## config.mk

```make
export PLATFORM = asap7
export DESIGN_NAME = weight_stream_reader_flat
export DESIGN_NICKNAME = d
export VERILOG_FILES = /design/src/rtl/weight_stream_reader_if.sv /design/src/rtl/weight_stream_reader.sv /design/src/flat_wrapper.sv
export SDC_FILE = /design/constraint.sdc
export NUM_CORES = 1
export LEC_CHECK = 0
export BUFFER_PORTS_ARGS = -buffer_cell BUFx2_ASAP7_75t_R
export CAP_MARGIN = 20
export CORE_MARGIN = 1.5
export CORE_UTILIZATION = 40
export CORNER = TC
export DETAILED_ROUTE_END_ITERATION = 8
export MAX_ROUTING_LAYER = M5
export SKIP_CTS_REPAIR_TIMING = 1
export SLEW_MARGIN = 20
export SYNTH_ARGS = -nofsm -noshare
export SYNTH_HDL_FRONTEND = slang
export SYNTH_SLANG_ARGS = --single-unit
```

## constraint.sdc

```tcl
# times in ps, capacitances in fF
create_clock -name clk_i -period 750 [get_ports clk_i]
set_input_delay 37.5 -clock clk_i [delete_from_list [all_inputs] [get_ports clk_i]]
set_output_delay 37.5 -clock clk_i [all_outputs]
set_load 1 [all_outputs]
```

## src/rtl/weight_stream_reader_if.sv

```systemverilog
// Valid/ready word stream with a last tag. Signal names follow the producer's view.
interface weight_stream_reader_if #(
    parameter int DATA_WIDTH = 16
);
    logic                  valid_o;
    logic                  ready_i;
    logic [DATA_WIDTH-1:0] data_o;
    logic                  last_o;

    modport master (output valid_o, data_o, last_o, input ready_i);
    modport slave  (input valid_o, data_o, last_o, output ready_i);
endinterface

```

## src/rtl/weight_stream_reader.sv

```systemverilog
// Reads DEPTH weights addressed by an external counter and streams them out through a 2-entry buffer.
// Optional macro WEIGHT_STREAM_READER_RANGE_CHECK_EN adds a sticky range_err_o flag.
module weight_stream_reader #(
    parameter int WORD_SIZE  = 16,
    parameter int DATA_WIDTH = 16,
    parameter int DEPTH      = 10,
    parameter int ADDR_WIDTH = $clog2(DEPTH)
) (
    input  logic                   clk_i,
    input  logic                   reset_i,
    input  logic                   start_i,
    input  logic [WORD_SIZE-1:0]   index_i,
    output logic                   en_o,
    input  logic                   wr_en_i,
    input  logic [ADDR_WIDTH-1:0]  wr_addr_i,
    input  logic [DATA_WIDTH-1:0]  wr_data_i,
    weight_stream_reader_if.master out_if,
    output logic                   busy_o,
    output logic                   done_o
`ifdef WEIGHT_STREAM_READER_RANGE_CHECK_EN
    ,
    output logic                   range_err_o
`endif
);

    localparam int CNT_W = $clog2(DEPTH + 1);
    localparam logic [CNT_W-1:0]      LAST_ISSUE = CNT_W'(DEPTH - 1);
    localparam logic [WORD_SIZE:0]    IDX_LIMIT  = (WORD_SIZE + 1)'(DEPTH);
    localparam logic [ADDR_WIDTH:0]   WR_LIMIT   = (ADDR_WIDTH + 1)'(DEPTH);

    typedef enum logic [1:0] {S_IDLE, S_READ, S_DRAIN} state_t;

    state_t                state_q, state_d;
    logic [CNT_W-1:0]      issued_q, issued_d;
    logic [1:0]            fill_q, fill_d;
    logic                  wr_ptr_q, rd_ptr_q;
    logic                  vld_p1, last_p1;
    logic [DATA_WIDTH-1:0] rd_data_p1;
    logic [DATA_WIDTH-1:0] fifo_data_q [2];
    logic                  fifo_last_q [2];
    logic [DATA_WIDTH-1:0] mem [DEPTH];

    logic       issue, issue_last, done, push, pop, space_ok, idx_ok, wr_ok, valid;
    logic [2:0] occ;

    assign idx_ok = {1'b0, index_i} < IDX_LIMIT;
    assign wr_ok  = {1'b0, wr_addr_i} < WR_LIMIT;

    assign valid = (fill_q != 2'd0);
    assign pop   = valid & out_if.ready_i;
    assign push  = vld_p1;

    // A word in flight from memory already owns a buffer slot.
    assign occ      = {1'b0, fill_q} + {2'b00, vld_p1};
    assign space_ok = occ < (3'd2 + {2'b00, pop});

    assign issue_last = (state_q == S_READ) && (issued_q == LAST_ISSUE);

    always_comb begin
        state_d  = state_q;
        issued_d = issued_q;
        issue    = 1'b0;
        done     = 1'b0;
        case (state_q)
            S_IDLE: begin
                if (start_i) begin
                    issue    = space_ok;
                    issued_d = {{(CNT_W - 1){1'b0}}, space_ok};
                    state_d  = S_READ;
                end
            end
            S_READ: begin
                issue = space_ok;
                if (space_ok) begin
                    issued_d = issued_q + CNT_W'(1);
                    if (issued_q == LAST_ISSUE) state_d = S_DRAIN;
                end
            end
            S_DRAIN: begin
                if (pop && out_if.last_o) begin
                    done    = 1'b1;
                    state_d = S_IDLE;
                end
            end
            default: state_d = S_IDLE;
        endcase
    end

    always_comb begin
        fill_d = fill_q;
        if (push && !pop)      fill_d = fill_q + 2'd1;
        else if (!push && pop) fill_d = fill_q - 2'd1;
    end

    always_ff @(posedge clk_i or posedge reset_i) begin
        if (reset_i) begin
            state_q  <= S_IDLE;
            issued_q <= '0;
            fill_q   <= '0;
            wr_ptr_q <= 1'b0;
            rd_ptr_q <= 1'b0;
            vld_p1   <= 1'b0;
            last_p1  <= 1'b0;
        end else begin
            state_q  <= state_d;
            issued_q <= issued_d;
            fill_q   <= fill_d;
            if (push) wr_ptr_q <= ~wr_ptr_q;
            if (pop)  rd_ptr_q <= ~rd_ptr_q;
            // p1: read issued last cycle, data now in rd_data_p1
            vld_p1   <= issue;
            last_p1  <= issue && issue_last;
        end
    end

    // Read-first: the read below sees the pre-write contents on an address collision.
    always_ff @(posedge clk_i) begin
        if (wr_en_i && wr_ok) mem[wr_addr_i] <= wr_data_i;
        if (issue) rd_data_p1 <= idx_ok ? mem[index_i[ADDR_WIDTH-1:0]] : '0;
        // p2: buffered word awaiting handshake
        if (push) begin
            fifo_data_q[wr_ptr_q] <= rd_data_p1;
            fifo_last_q[wr_ptr_q] <= last_p1;
        end
    end

    assign out_if.valid_o = valid;
    assign out_if.data_o  = valid ? fifo_data_q[rd_ptr_q] : '0;
    assign out_if.last_o  = valid & fifo_last_q[rd_ptr_q];
    assign en_o           = issue;
    assign done_o         = done;
    assign busy_o         = (state_q != S_IDLE);

`ifdef WEIGHT_STREAM_READER_RANGE_CHECK_EN
    logic range_err_q;

    always_ff @(posedge clk_i or posedge reset_i) begin
        if (reset_i) begin
            range_err_q <= 1'b0;
        end else if ((issue && !idx_ok) || (wr_en_i && !wr_ok)) begin
            range_err_q <= 1'b1;
        end
    end

    assign range_err_o = range_err_q;
`endif

endmodule

```

## src/flat_wrapper.sv

```systemverilog
// flat-port wrapper written by rule: the top's interface ports become plain ports
module weight_stream_reader_flat 
#(
    parameter int WORD_SIZE  = 16,
    parameter int DATA_WIDTH = 16,
    parameter int DEPTH      = 10,
    parameter int ADDR_WIDTH = $clog2(DEPTH)
)
  (clk_i, reset_i, start_i, index_i, en_o, wr_en_i, wr_addr_i, wr_data_i, busy_o, done_o, out_if_valid_o, out_if_data_o, out_if_last_o, out_if_ready_i);
  weight_stream_reader_if #(.DATA_WIDTH(DATA_WIDTH)) out_if_i ();
  input  logic clk_i;
  input  logic reset_i;
  input  logic start_i;
  input  logic [WORD_SIZE-1:0] index_i;
  output logic en_o;
  input  logic wr_en_i;
  input  logic [ADDR_WIDTH-1:0] wr_addr_i;
  input  logic [DATA_WIDTH-1:0] wr_data_i;
  output logic busy_o;
  output logic done_o;
  output wire logic [$bits(out_if_i.valid_o)-1:0] out_if_valid_o;
  output wire logic [$bits(out_if_i.data_o)-1:0] out_if_data_o;
  output wire logic [$bits(out_if_i.last_o)-1:0] out_if_last_o;
  input wire logic [$bits(out_if_i.ready_i)-1:0] out_if_ready_i;
  assign out_if_valid_o = out_if_i.valid_o;
  assign out_if_data_o = out_if_i.data_o;
  assign out_if_last_o = out_if_i.last_o;
  assign out_if_i.ready_i = out_if_ready_i;
  weight_stream_reader #(.WORD_SIZE(WORD_SIZE), .DATA_WIDTH(DATA_WIDTH), .DEPTH(DEPTH), .ADDR_WIDTH(ADDR_WIDTH)) u_core (.clk_i(clk_i), .reset_i(reset_i), .start_i(start_i), .index_i(index_i), .en_o(en_o), .wr_en_i(wr_en_i), .wr_addr_i(wr_addr_i), .wr_data_i(wr_data_i), .out_if(out_if_i), .busy_o(busy_o), .done_o(done_o));
endmodule
```

## asap7_excerpts/config.mk

```make
# From asap7/config.mk (excerpt)
# The design's config.mk overrides what is set with ?=.
export DONT_USE_CELLS          = *x1p*_ASAP7* *xp*_ASAP7*
export DONT_USE_CELLS          += SDF* ICG*
export IO_PLACER_H             ?= M4
export IO_PLACER_V             ?= M5
export MIN_ROUTING_LAYER       ?= M2
export MIN_CLK_ROUTING_LAYER   ?= M4
export MAX_ROUTING_LAYER       ?= M7
```

## asap7_excerpts/tech.lef

```lef
# From asap7/lef/asap7_tech_1x_201209.lef (excerpt)
LAYER M1
  TYPE ROUTING ;
  DIRECTION VERTICAL ;
  PITCH 0.036 ;
  WIDTH 0.018 ;
END M1
LAYER M2
  TYPE ROUTING ;
  DIRECTION HORIZONTAL ;
  WIDTH 0.018 ;
  PITCH 0.045 0.036 ;
END M2
LAYER M3
  TYPE ROUTING ;
  DIRECTION VERTICAL ;
  PITCH 0.036 ;
  WIDTH 0.018 ;
END M3
LAYER M4
  TYPE ROUTING ;
  DIRECTION HORIZONTAL ;
  PITCH 0.048 ;
  WIDTH 0.024 ;
END M4
LAYER M5
  TYPE ROUTING ;
  DIRECTION VERTICAL ;
  PITCH 0.048 ;
  WIDTH 0.024 ;
END M5
LAYER M6
  TYPE ROUTING ;
  DIRECTION HORIZONTAL ;
  PITCH 0.064 ;
  WIDTH 0.032 ;
END M6
LAYER M7
  TYPE ROUTING ;
  DIRECTION VERTICAL ;
  PITCH 0.064 ;
  WIDTH 0.032 ;
  TYPE ROUTING ;
  DIRECTION VERTICAL ;
END M7
# From asap7/lef/asap7sc7p5t_28_R_1x_220121a.lef (excerpt)
SITE asap7sc7p5t
  CLASS CORE ;
  SIZE 0.054 BY 0.270 ;
END asap7sc7p5t
```

## asap7_excerpts/setRC.tcl

```tcl
# From asap7/setRC.tcl (excerpt)
# kohm/um and fF/um, for estimates until the routed wires are extracted.
set_layer_rc -layer M2 -resistance 4.62311E-02 -capacitance 1.84542E-01
set_layer_rc -layer M3 -resistance 3.63251E-02 -capacitance 1.53955E-01
set_layer_rc -layer M4 -resistance 2.03083E-02 -capacitance 1.89434E-01
set_layer_rc -layer M5 -resistance 1.93005E-02 -capacitance 1.71593E-01
set_layer_rc -layer M6 -resistance 1.18619E-02 -capacitance 1.76146E-01
set_layer_rc -layer M7 -resistance 1.25311E-02 -capacitance 1.47030E-01
set_wire_rc -signal -resistance 3.23151E-02 -capacitance 1.73323E-01
set_wire_rc -clock -resistance 5.13971E-02 -capacitance 1.44549E-01
```

## asap7_excerpts/cells.lib

```liberty
/* Excerpt of the cell library that the flow read, with its values unchanged. Cells: for some kinds
   of gate, the type with the most instances after synthesis. Some cells of the worst setup path
   after layout are included. Delay tables are given for some arcs of that path, cut to the rows and
   columns near its slews and loads. Of an arc's conditions, only those that set its delay on the
   path are kept. The other tables are samples, cut to their first index points. All files have the
   units and conditions of the first. Other cells, attributes and tables are omitted. */
/* asap7/lib/NLDM/asap7sc7p5t_INVBUF_RVT_TT_nldm_220122.lib.gz */
library (asap7sc7p5t_INVBUF_RVT_TT_nldm_211120) {
  delay_model : table_lookup;
  capacitive_load_unit (1,ff);
  leakage_power_unit : "1pW";
  time_unit : "1ps";
  voltage_unit : "1V";
  input_threshold_pct_fall : 50;
  input_threshold_pct_rise : 50;
  nom_temperature : 25;
  nom_voltage : 0.7;
  output_threshold_pct_fall : 50;
  output_threshold_pct_rise : 50;
  slew_lower_threshold_pct_fall : 10;
  slew_lower_threshold_pct_rise : 10;
  slew_upper_threshold_pct_fall : 90;
  slew_upper_threshold_pct_rise : 90;
  operating_conditions (PVT_0P7V_25C) {
    process : 1;
    temperature : 25;
    voltage : 0.7;
  }
  lu_table_template (delay_template_7x7_x1) {
    variable_1 : input_net_transition;
    variable_2 : total_output_net_capacitance;
  }
  cell (BUFx2_ASAP7_75t_R) {
    area : 0.0729;
    pin (Y) {
      direction : output;
      function : "A";
      timing () {
        related_pin : "A";
        timing_sense : positive_unate;
        timing_type : combinational;
        cell_rise (delay_template_7x7_x1) {
          index_1 ("5, 10, 20");
          index_2 ("1.44, 2.88");
          values ( \
            "17.1391, 20.4947", \
            "18.9382, 22.2233", \
            "22.2077, 25.515" \
          );
        }
      }
    }
    pin (A) {
      direction : input;
      capacitance : 0.534279;
      rise_capacitance : 0.534279;
      fall_capacitance : 0.53423;
    }
  }
}
/* asap7/lib/NLDM/asap7sc7p5t_OA_RVT_TT_nldm_211120.lib.gz */
library (asap7sc7p5t_OA_RVT_TT_nldm_211120) {
  lu_table_template (delay_template_7x7_x1) {
    variable_1 : input_net_transition;
    variable_2 : total_output_net_capacitance;
  }
  cell (OA211x2_ASAP7_75t_R) {
    area : 0.11664;
    pin (Y) {
      direction : output;
      function : "(A1 * B * C) + (A2 * B * C)";
      timing () {
        related_pin : "B";
        timing_sense : positive_unate;
        timing_type : combinational;
        when : "(A1 * !A2 * C)";
        cell_rise (delay_template_7x7_x1) {
          index_1 ("40, 80, 160");
          index_2 ("1.44, 2.88, 5.76");
          values ( \
            "35.2752, 39.3389, 46.2939", \
            "41.9264, 46.1961, 53.2508", \
            "51.2386, 55.7007, 62.8966" \
          );
        }
      }
    }
    pin (A1) {
      direction : input;
      capacitance : 0.488092;
      rise_capacitance : 0.483123;
      fall_capacitance : 0.488092;
    }
    pin (A2) {
      direction : input;
      capacitance : 0.516908;
      rise_capacitance : 0.516651;
      fall_capacitance : 0.516908;
    }
    pin (B) {
      direction : input;
      capacitance : 0.393812;
      rise_capacitance : 0.393812;
      fall_capacitance : 0.387549;
    }
    pin (C) {
      direction : input;
      capacitance : 0.404454;
      rise_capacitance : 0.404454;
      fall_capacitance : 0.395856;
    }
  }
  cell (OA21x2_ASAP7_75t_R) {
    area : 0.10206;
    leakage_power () {
      value : 177.822;
    }
    pin (Y) {
      direction : output;
      function : "(A1 * B) + (A2 * B)";
    }
    pin (A1) {
      direction : input;
      capacitance : 0.554684;
      rise_capacitance : 0.547145;
      fall_capacitance : 0.554684;
    }
    pin (A2) {
      direction : input;
      capacitance : 0.584891;
      rise_capacitance : 0.583924;
      fall_capacitance : 0.584891;
    }
    pin (B) {
      direction : input;
      capacitance : 0.572654;
      rise_capacitance : 0.572654;
      fall_capacitance : 0.565111;
    }
  }
}
/* asap7/lib/NLDM/asap7sc7p5t_SEQ_RVT_TT_nldm_220123.lib */
library (asap7sc7p5t_SEQ_RVT_TT_nldm_220123) {
  lu_table_template (delay_template_7x7) {
    variable_1 : input_net_transition;
    variable_2 : total_output_net_capacitance;
  }
  power_lut_template (passive_power_template_7x1) {
    variable_1 : input_transition_time;
  }
  cell (DFFASRHQNx1_ASAP7_75t_R) {
    area : 0.37908;
    pin (QN) {
      direction : output;
      function : "IQN";
      timing () {
        related_pin : "CLK";
        timing_sense : non_unate;
        timing_type : rising_edge;
        cell_fall (delay_template_7x7) {
          index_1 ("10, 20, 40");
          index_2 ("2.88, 5.76");
          values ( \
            "68.9454, 82.3745", \
            "72.3062, 85.7377", \
            "77.9739, 91.4094" \
          );
        }
      }
    }
    pin (CLK) {
      direction : input;
      capacitance : 0.462899;
      rise_capacitance : 0.462899;
      fall_capacitance : 0.461096;
    }
    pin (D) {
      direction : input;
      capacitance : 0.561679;
      rise_capacitance : 0.561679;
      fall_capacitance : 0.558755;
    }
    pin (RESETN) {
      direction : input;
      capacitance : 0.73979;
      rise_capacitance : 0.73979;
      fall_capacitance : 0.737324;
    }
    pin (SETN) {
      direction : input;
      capacitance : 1.07945;
      rise_capacitance : 1.07724;
      fall_capacitance : 1.07945;
    }
    ff (IQN,IQNN) {
      clear : "!SETN";
      clocked_on : "CLK";
      next_state : "!D";
      preset : "!RESETN";
    }
  }
  cell (DFFHQNx1_ASAP7_75t_R) {
    area : 0.2916;
    leakage_power () {
      value : 229.737;
    }
    pin (QN) {
      direction : output;
      function : "IQN";
    }
    pin (CLK) {
      direction : input;
      capacitance : 0.474736;
      rise_capacitance : 0.474467;
      fall_capacitance : 0.474736;
      internal_power () {
        when : "(!D * !QN)";
        fall_power (passive_power_template_7x1) {
          index_1 ("5, 10");
          values ( \
            "0.573837, 0.570405" \
          );
        }
      }
    }
    pin (D) {
      direction : input;
      capacitance : 0.558822;
      rise_capacitance : 0.558822;
      fall_capacitance : 0.555706;
    }
    ff (IQN,IQNN) {
      clocked_on : "CLK";
      next_state : "!D";
    }
  }
}
/* asap7/lib/NLDM/asap7sc7p5t_SIMPLE_RVT_TT_nldm_211120.lib.gz */
library (asap7sc7p5t_SIMPLE_RVT_TT_nldm_211120) {
  lu_table_template (delay_template_7x7_x1) {
    variable_1 : input_net_transition;
    variable_2 : total_output_net_capacitance;
  }
  power_lut_template (power_template_7x7_x1) {
    variable_1 : input_transition_time;
    variable_2 : total_output_net_capacitance;
  }
  cell (AND4x1_ASAP7_75t_R) {
    area : 0.10206;
    pin (Y) {
      direction : output;
      function : "(A * B * C * D)";
      timing () {
        related_pin : "D";
        timing_sense : positive_unate;
        timing_type : combinational;
        cell_rise (delay_template_7x7_x1) {
          index_1 ("20, 40");
          index_2 ("0.72, 1.44");
          values ( \
            "32.0554, 36.2086", \
            "34.6562, 38.8643" \
          );
        }
      }
    }
    pin (A) {
      direction : input;
      capacitance : 0.59462;
      rise_capacitance : 0.593463;
      fall_capacitance : 0.59462;
    }
    pin (B) {
      direction : input;
      capacitance : 0.552521;
      rise_capacitance : 0.552521;
      fall_capacitance : 0.541169;
    }
    pin (C) {
      direction : input;
      capacitance : 0.549304;
      rise_capacitance : 0.549304;
      fall_capacitance : 0.53609;
    }
    pin (D) {
      direction : input;
      capacitance : 0.567779;
      rise_capacitance : 0.567779;
      fall_capacitance : 0.554802;
    }
  }
  cell (NAND2x1_ASAP7_75t_R) {
    area : 0.08748;
    leakage_power () {
      value : 91.2355;
    }
    pin (Y) {
      direction : output;
      function : "(!A) + (!B)";
      timing () {
        related_pin : "B";
        timing_sense : negative_unate;
        timing_type : combinational;
        cell_rise (delay_template_7x7_x1) {
          index_1 ("20, 40, 80");
          index_2 ("11.52, 23.04");
          values ( \
            "57.0868, 102.469", \
            "64.6018, 110.272", \
            "79.3889, 124.63" \
          );
        }
      }
      internal_power () {
        related_pin : "B";
        rise_power (power_template_7x7_x1) {
          index_1 ("5, 10");
          index_2 ("0.72, 1.44");
          values ( \
            "0.193895, 0.201608", \
            "0.186267, 0.19231" \
          );
        }
      }
    }
    pin (A) {
      direction : input;
      capacitance : 0.990183;
      rise_capacitance : 0.990183;
      fall_capacitance : 0.953971;
    }
    pin (B) {
      direction : input;
      capacitance : 0.990331;
      rise_capacitance : 0.988843;
      fall_capacitance : 0.990331;
    }
  }
}
```

# Yosys cells after proc, flatten, opt, wreduce, memory -nomap -nowiden
# Memory sizes are Yosys's and may differ from the RTL's. A register that Yosys moved wholly into a read port is not among the register bits.
# Index checks and enable logic that the tools add are counted.
[totals]
register_bits = 12
latchBits = 0
mem_bits_rw = 194
romBits = 0
inputBits = 41
output_inout_bits = 21
mem_count = 3
[op_classes]
addsub = 5
multipliers = 0
n_div = 0
n_lt_le_gt_ge = 3
eq_ne = 7
shifts = 0
mux = 19
bitwise = 4
n_reduce_logical = 16
[mem_list]
columns = ["memory", "depth", "width", "rd", "rd_ports_with_merged_regs", "write_ports", "line", "rtl"]
rows = [
  ["u_core.mem", 10, 16, 1, 1, 1, "weight_stream_reader.sv:41", "logic [DATA_WIDTH-1:0] mem [DEPTH];"],
  ["u_core.fifo_data_q", 2, 16, 1, 0, 1, "weight_stream_reader.sv:39", "logic [DATA_WIDTH-1:0] fifo_data_q [2];"],
  ["u_core.fifo_last_q", 2, 1, 1, 0, 1, "weight_stream_reader.sv:40", "logic fifo_last_q [2];"],
]
[ops]
columns = ["op", "count"]
rows = [
  ["< comparator 16 x 4 -> 1 bit (second input constant)", 1],
  ["2-to-1 mux 16 bit", 1],
  ["2-to-1 mux 2 bit", 6],
  ["2-to-1 mux 4 bit", 2],
  ["one-hot mux 4 bit (2 select lines)", 1],
  ["nonzero test 2 bit", 4],
  ["2-to-1 mux 1 bit", 7],
  ["logical AND 1 bit", 6],
  ["one-hot mux 2 bit (3 select lines)", 1],
  ["adder 4 x 1 -> 4 bit (second input constant)", 1],
  ["== test 4 bit (second input constant)", 1],
  ["< comparator 4 bit (second input constant)", 1],
  ["inequality test 2 x 1 -> 1 bit (second input constant)", 2],
  ["inequality test 2 bit (second input constant)", 2],
  ["AND reduction 4 bit", 1],
  ["adder 2 x 1 -> 3 bit", 1],
  ["adder 2 x 1 -> 3 bit (first input constant)", 1],
  ["zero test 1 bit", 3],
  ["< comparator 3 bit", 1],
  ["AND reduction 3 bit", 1],
  ["adder 2 x 1 -> 2 bit (second input constant)", 1],
  ["AND 1 bit", 2],
  ["== test 2 x 1 -> 1 bit (second input constant)", 1],
  ["== test 2 bit (second input constant)", 1],
  ["other kinds (4)", 5],
]

# Logic depth before layout (Yosys ltp)
[logic_depth]
word_depth = 7
ltp_mapped = 8
ltp_nobuf = 5

# Worst setup path before layout
# Ideal clock, no wire load.
[synth_path]
path_kind = "register to register"
start = "register u_core.fill_q[0]"
end = "register u_core.rd_data_p1[10], read port of u_core.mem"
setup_time_ps = 18.3
arrival_ps = 229.6
setup_slack_ps = 502.1
path_stages_with_launch = 7
path_buffers = 1
period_less_slack_ps = 247.9
path_cell_list = "DFFASRHQNx1 OA21x2 OA21x2 AND2x4 INVx2 BUFx3 AO22x2"
[synth_via]
elab_chain_len = 6
[synth_rtl]
columns = ["element", "line", "rtl"]
rows = [
  ["start: declaration", "weight_stream_reader.sv:35", "logic [1:0] fill_q, fill_d;"],
  ["start signal: assignment", "weight_stream_reader.sv:107", "fill_q <= fill_d;"],
  ["nonzero test 2 bit", "weight_stream_reader.sv:49", "assign valid = (fill_q != 2'd0);"],
  ["AND 1 bit", "weight_stream_reader.sv:50", "assign pop = valid & out_if.ready_i;"],
  ["adder 2 x 1 -> 3 bit", "weight_stream_reader.sv:55", "assign space_ok = occ < (3'd2 + {2'b00, pop});"],
  ["< comparator 3 bit *", "weight_stream_reader.sv:55", ""],
  ["2-to-1 mux 1 bit", "weight_stream_reader.sv:66", "if (start_i) begin"],
  ["one-hot mux 1 bit (2 select lines) *", "weight_stream_reader.sv:64", "case (state_q)"],
  ["named net en_o", "flat_wrapper.sv:15", "output logic en_o;"],
  ["end: declaration", "weight_stream_reader.sv:38", "logic [DATA_WIDTH-1:0] rd_data_p1;"],
]
# Mark *: on every way through the listed nets, which the timed path passes. The rest lies on a longest branch.
# A chain may end at the register's enable or synchronous reset.

# Worst setup path after layout
[layout_path]
start = "register u_core.fill_q[0]"
end = "output port done_o"
[layout_via]
elab_chain_len = 5
[layout_rtl]
columns = ["element", "line", "rtl"]
rows = [
  ["nonzero test 2 bit *", "weight_stream_reader.sv:49", ""],
  ["AND 1 bit, on equally long branches", "weight_stream_reader.sv:50, weight_stream_reader.sv:129", ""],
  ["logical AND 1 bit *", "weight_stream_reader.sv:80", "if (pop && out_if.last_o) begin"],
  ["2-to-1 mux 1 bit *", "weight_stream_reader.sv:80", ""],
  ["2-to-1 mux 1 bit *", "weight_stream_reader.sv:64", ""],
  ["end: declaration", "flat_wrapper.sv:20", "output logic done_o;"],
]
# Mark *: on every way between the ends. The rest lies on a longest branch, timed or not.

# Cells and area after synthesis, for the excerpt's cell types
[synth_cells_by_type]
columns = ["lib_cell", "count", "area_um2"]
rows = [
  ["NAND2x1", 233, 20.383],
  ["DFFHQNx1", 210, 61.236],
  ["OA21x2", 151, 15.411],
  ["BUFx2", 68, 4.957],
  ["OA211x2", 50, 5.832],
  ["DFFASRHQNx1", 12, 4.549],
  ["AND4x1", 4, 0.408],
  ["other types (28)", 380, 34.700],
  ["total", 1108, 147.477],
]

# Cell delays on the worst setup path of the routed design
# With extracted wires. A load is pins plus wire; the timer also models wire resistance, so a delay can differ from the table's value at that load.
[layout_path_start]
path_kind = "register to output"
launch_clk_at_ps = 97.2
[layout_arcs]
columns = ["lib_cell", "pins", "edges", "input_wire_delay_ps", "in_slew_ps", "load_cap_fF", "cell_delay_ps"]
rows = [
  ["DFFASRHQNx1", "CLK -> QN", "rise -> fall", 0.0, 16.0, 4.23, 77.2],
  ["NAND2x1", "B -> Y", "fall -> rise", 0.2, 48.7, 11.75, 66.6],
  ["OA211x2", "B -> Y", "rise -> rise", 1.7, 118.0, 2.49, 49.4],
  ["AND4x1", "D -> Y", "rise -> rise", 0.3, 21.0, 0.59, 31.4],
  ["BUFx2", "A -> Y", "rise -> rise", 0.0, 14.1, 1.29, 19.9],
]
[layout_capture]
arrival_ps = 344.0
t_required_ps = 712.5
setup_slack_ps = 368.5

==> qor.yml <==
status: "finished clean"
period_needed_ps: 381.5
ys_types: 35
synthSimpleGateAreaFrac_pct: 22.08
end_kind: "primary output"
fin_setup_tns_ps: 0
relSlewSlack_pct: 28.68
clockBufferDepth: 3
tightest_slew_ps: 228.2
finalMaxSlewViolations: 0
die_w_um: 22.20
synth_comb_area_leader: "compound AO/OA/AOI/OAI gates"
cts_buffers: 27
clkTransAtPathRegs_ps: 16
clock_sinks: 222
grt_remaining_overflow: 0
routed_wl_um: 2885
die_h_um: 22.20
top_layer: "M5"
coreArea_um2: 362.3
first_global_vias: 8199
fin_skew_ps: 7.477
grt_max_degree: 65
rr_startpoint: "u_core.state_q[0]"
finalHoldViolCount: 0
gp_congestion: 0.6111
synth_warnings: 1
area_growth_syn_to_layout_pct: 7.948
cap_violations: 0
root_buffer: "BUFx4"
dpl.hpwl_um: 1858
ys_ff_latch: 222
worstPathRequired_ps: 713
vias: 9386
cp_slowest_cell: "DFFASRHQNx1"
rows: 70
internal-power_w: 0.0008990
viasPerCell: 7.062
diodes: 0
wl_m3_um: 1241
htree_levels: 1
rsz0062_at_grt: "false"
drt-m2-wl_um: 1400
power_density_mw_per_mm2: 7948
setup_viol: 0
grt_usage_pct: 9.037
dpl_cell_area_um2: 149.9
ant_nets: 0
crit_path_start_kind: "register"
syn_avg_cell_area_um2: 0.1331
min_path_cells: 6
hold_end: "u_core.issued_q[0]"
reg2reg_depth: 5
fin_ws_ps: 368.5
p_switching_w: 0.0003663
placement.io_buffers: 61
hold_path.class: "in2reg"
grt_pass1_wl_um: 4423
netlist_area_um2: 147.5
die_area_um2: 492.9
timing_worst_setup_path_type: "reg2out"
clock_latency_ps: 97
first_iter_violations: 210
yosys.area_share.adder_pct: 0
routedWlPerCell_um: 2.171
drcViolationCount: 0
rrSetupSlack_ps: 477
design_area_um2: 159.2
timing.fmax_ghz: 2.621
syn_inst: 1108
synth-compound-area-share_pct: 24.93
cp.arrival_ps: 344
layout-drive-gt1-share_pct: 35.91
switching_share_pct: 28.95
r2r-end: "u_core.rd_data_p1[10]"
ir_drop_mv: 2.499
ios: 62
critPathMaxStageDelay_ps: 77
initial_utilization_pct: 40.70
pwr-share-seq_pct: 45.9
p_leak_nw: 126.0
dpl_worst_slack_ps: 358.6
yosys.area_share.xor_xnor_pct: 0.4350
crit_fanout: 19
ys_seq_area_share_pct: 44.61
first_pass_iters: 4
combPwrFrac_pct: 32.5
nNetsFinal: 1214
cp_cell_sequence: "NAND2x1, OA211x2, AND4x1, BUFx2"
wl_m4_um: 177
hp-start: "start_i"
tritoncts: "done"
p_clk_share_pct: 21.6
holdWs_ps: 6.382
min_period_over_period_pct: 50.87
==> routing by layer <==
metal	vias up	track usage, %
M1	3803	-
M2	5185	18.86
M3	336	12.45
M4	62	1.282
M5	0	1.435
M6	0	-
M7	-	-
==> layout by cell type (no fill, tap or decap), types with 22 or more instances in the layout <==
master,count
INVx1,84
OA21x2,151
AND2x2,36
NAND2x1,233
AO21x1,82
DFFHQNx1,210
BUFx8,24
OR3x1,22
BUFx2,107
OA211x2,50
NOR2x1,54
==> cell type report <==
| type | instances | area, um^2 |
|---|---|---|
| fillers | 1843 | 203.1 |
| clock inverters | 1 | 0.04374 |
| tie cells | 12 | 0.5249 |
| multi-input cells | 708 | 69.97 |
| repair buffers | 116 | 8.675 |
| flip-flops and latches | 222 | 65.79 |
| inverters | 86 | 3.805 |
| clock buffers | 44 | 6.313 |
| well taps | 140 | 4.082 |
==> power by group through the flow <==
stage / logic, W / clock network [W] / registers, W
2_1_floorplan: 0.000356 / 0 / 0.000585
3_3_place_gp: 0.000409 / 0 / 0.000592
3_5_place_dp: 0.000412 / 0 / 0.000591
4_1_cts: 0.000414 / 0.000279 / 0.000581
5_1_grt: 0.000438 / 0.000289 / 0.000586
6_report: 0.000412 / 0.000273 / 0.000580
==> worst max-delay path, delay by kind of cell (launching register included) <==
family	cells	cell delay, ps
flops	1	77
compound gates	1	49
buf+inv	1	20
simple gates	2	98
==> registers in the layout (all words and copies together), names as in the netlist, 2 cells and up <==
signal and flops:
u_core.issued_q 4, u_core.fill_q 2, u_core.rd_data_p1 16, u_core.state_q 2, u_core.fifo_data_q 32, u_core.fifo_last_q 2, u_core.mem 160
==> through the flow <==
stage / util, % / std cells / total power, W
6_report: 43.94 / 1329 / 0.001265
5_1_grt: 43.94 / 1329 / 0.001313
4_1_cts: 43.11 / 1288 / 0.001273
3_5_place_dp: 41.36 / 1243 / 0.001004
3_3_place_gp: 41.36 / 1243 / 0.001001
2_1_floorplan: - / 1119 / 0.0009403
==> synthesized netlist by cell type <==
cell         instances  area [um^2]
BUFx4f               7       0.8165
DFFHQNx1           210        61.24
OR5x1                4       0.4666
INVx2                3       0.1750
BUFx2               68        4.957
AND5x2               1       0.2916
AND3x1               5       0.4374
AO32x1              16        1.866
AND2x2              36        3.149
AOI22x1              1       0.1458
AOI21x1              3       0.3499
INVx1               83        3.630
XOR2x2               1       0.1604
OR2x2                2       0.1750
OA211x2             50        5.832
OAI21x1              1       0.1166
BUFx6f               6       0.8748
BUFx3                8       0.6998
AO21x1              82        7.173
AND2x4               2       0.2916
OR4x1                2       0.2041
AND4x1               4       0.4082
OR3x1               22        1.925
AND3x2               1       0.1021
AO22x2              16        2.333
DFFASRHQNx1         12        4.549
NOR2x1              54        4.724
AOI211x1             1       0.1750
XNOR2x2              3       0.4811
AOI221x1            16        3.266
TIEHIx1              1      0.04374
BUFx12f              2       0.5249
OA21x2             151        15.41
AO21x2               1       0.1021
NAND2x1            233        20.38
==> kinds of logic (layout without fill, tap and decap cells) <==
group,count (synthesis),in the layout
simple gates,366,366
xor+xnor,4,4
flops,222,222
buf+inv,177,247
compound gates,338,338
other cells,1,12
==> how the worst max path moves through the flow <==
stage                           startpoint                     to  slack, ps  cells past startpoint
after global routing      u_core.fill_q[0]                 done_o        345                      4
after CTS                 u_core.fill_q[0]                 done_o        357                      4
after detailed placement        index_i[0]  u_core.rd_data_p1[11]        359                      7
after global placement          index_i[0]   u_core.rd_data_p1[8]        359                      6
final                     u_core.fill_q[0]                 done_o        368                      4
after floorplan           u_core.fill_q[0]  u_core.rd_data_p1[10]        502                      6
Note: power is estimated with default switching activity, not from simulation.
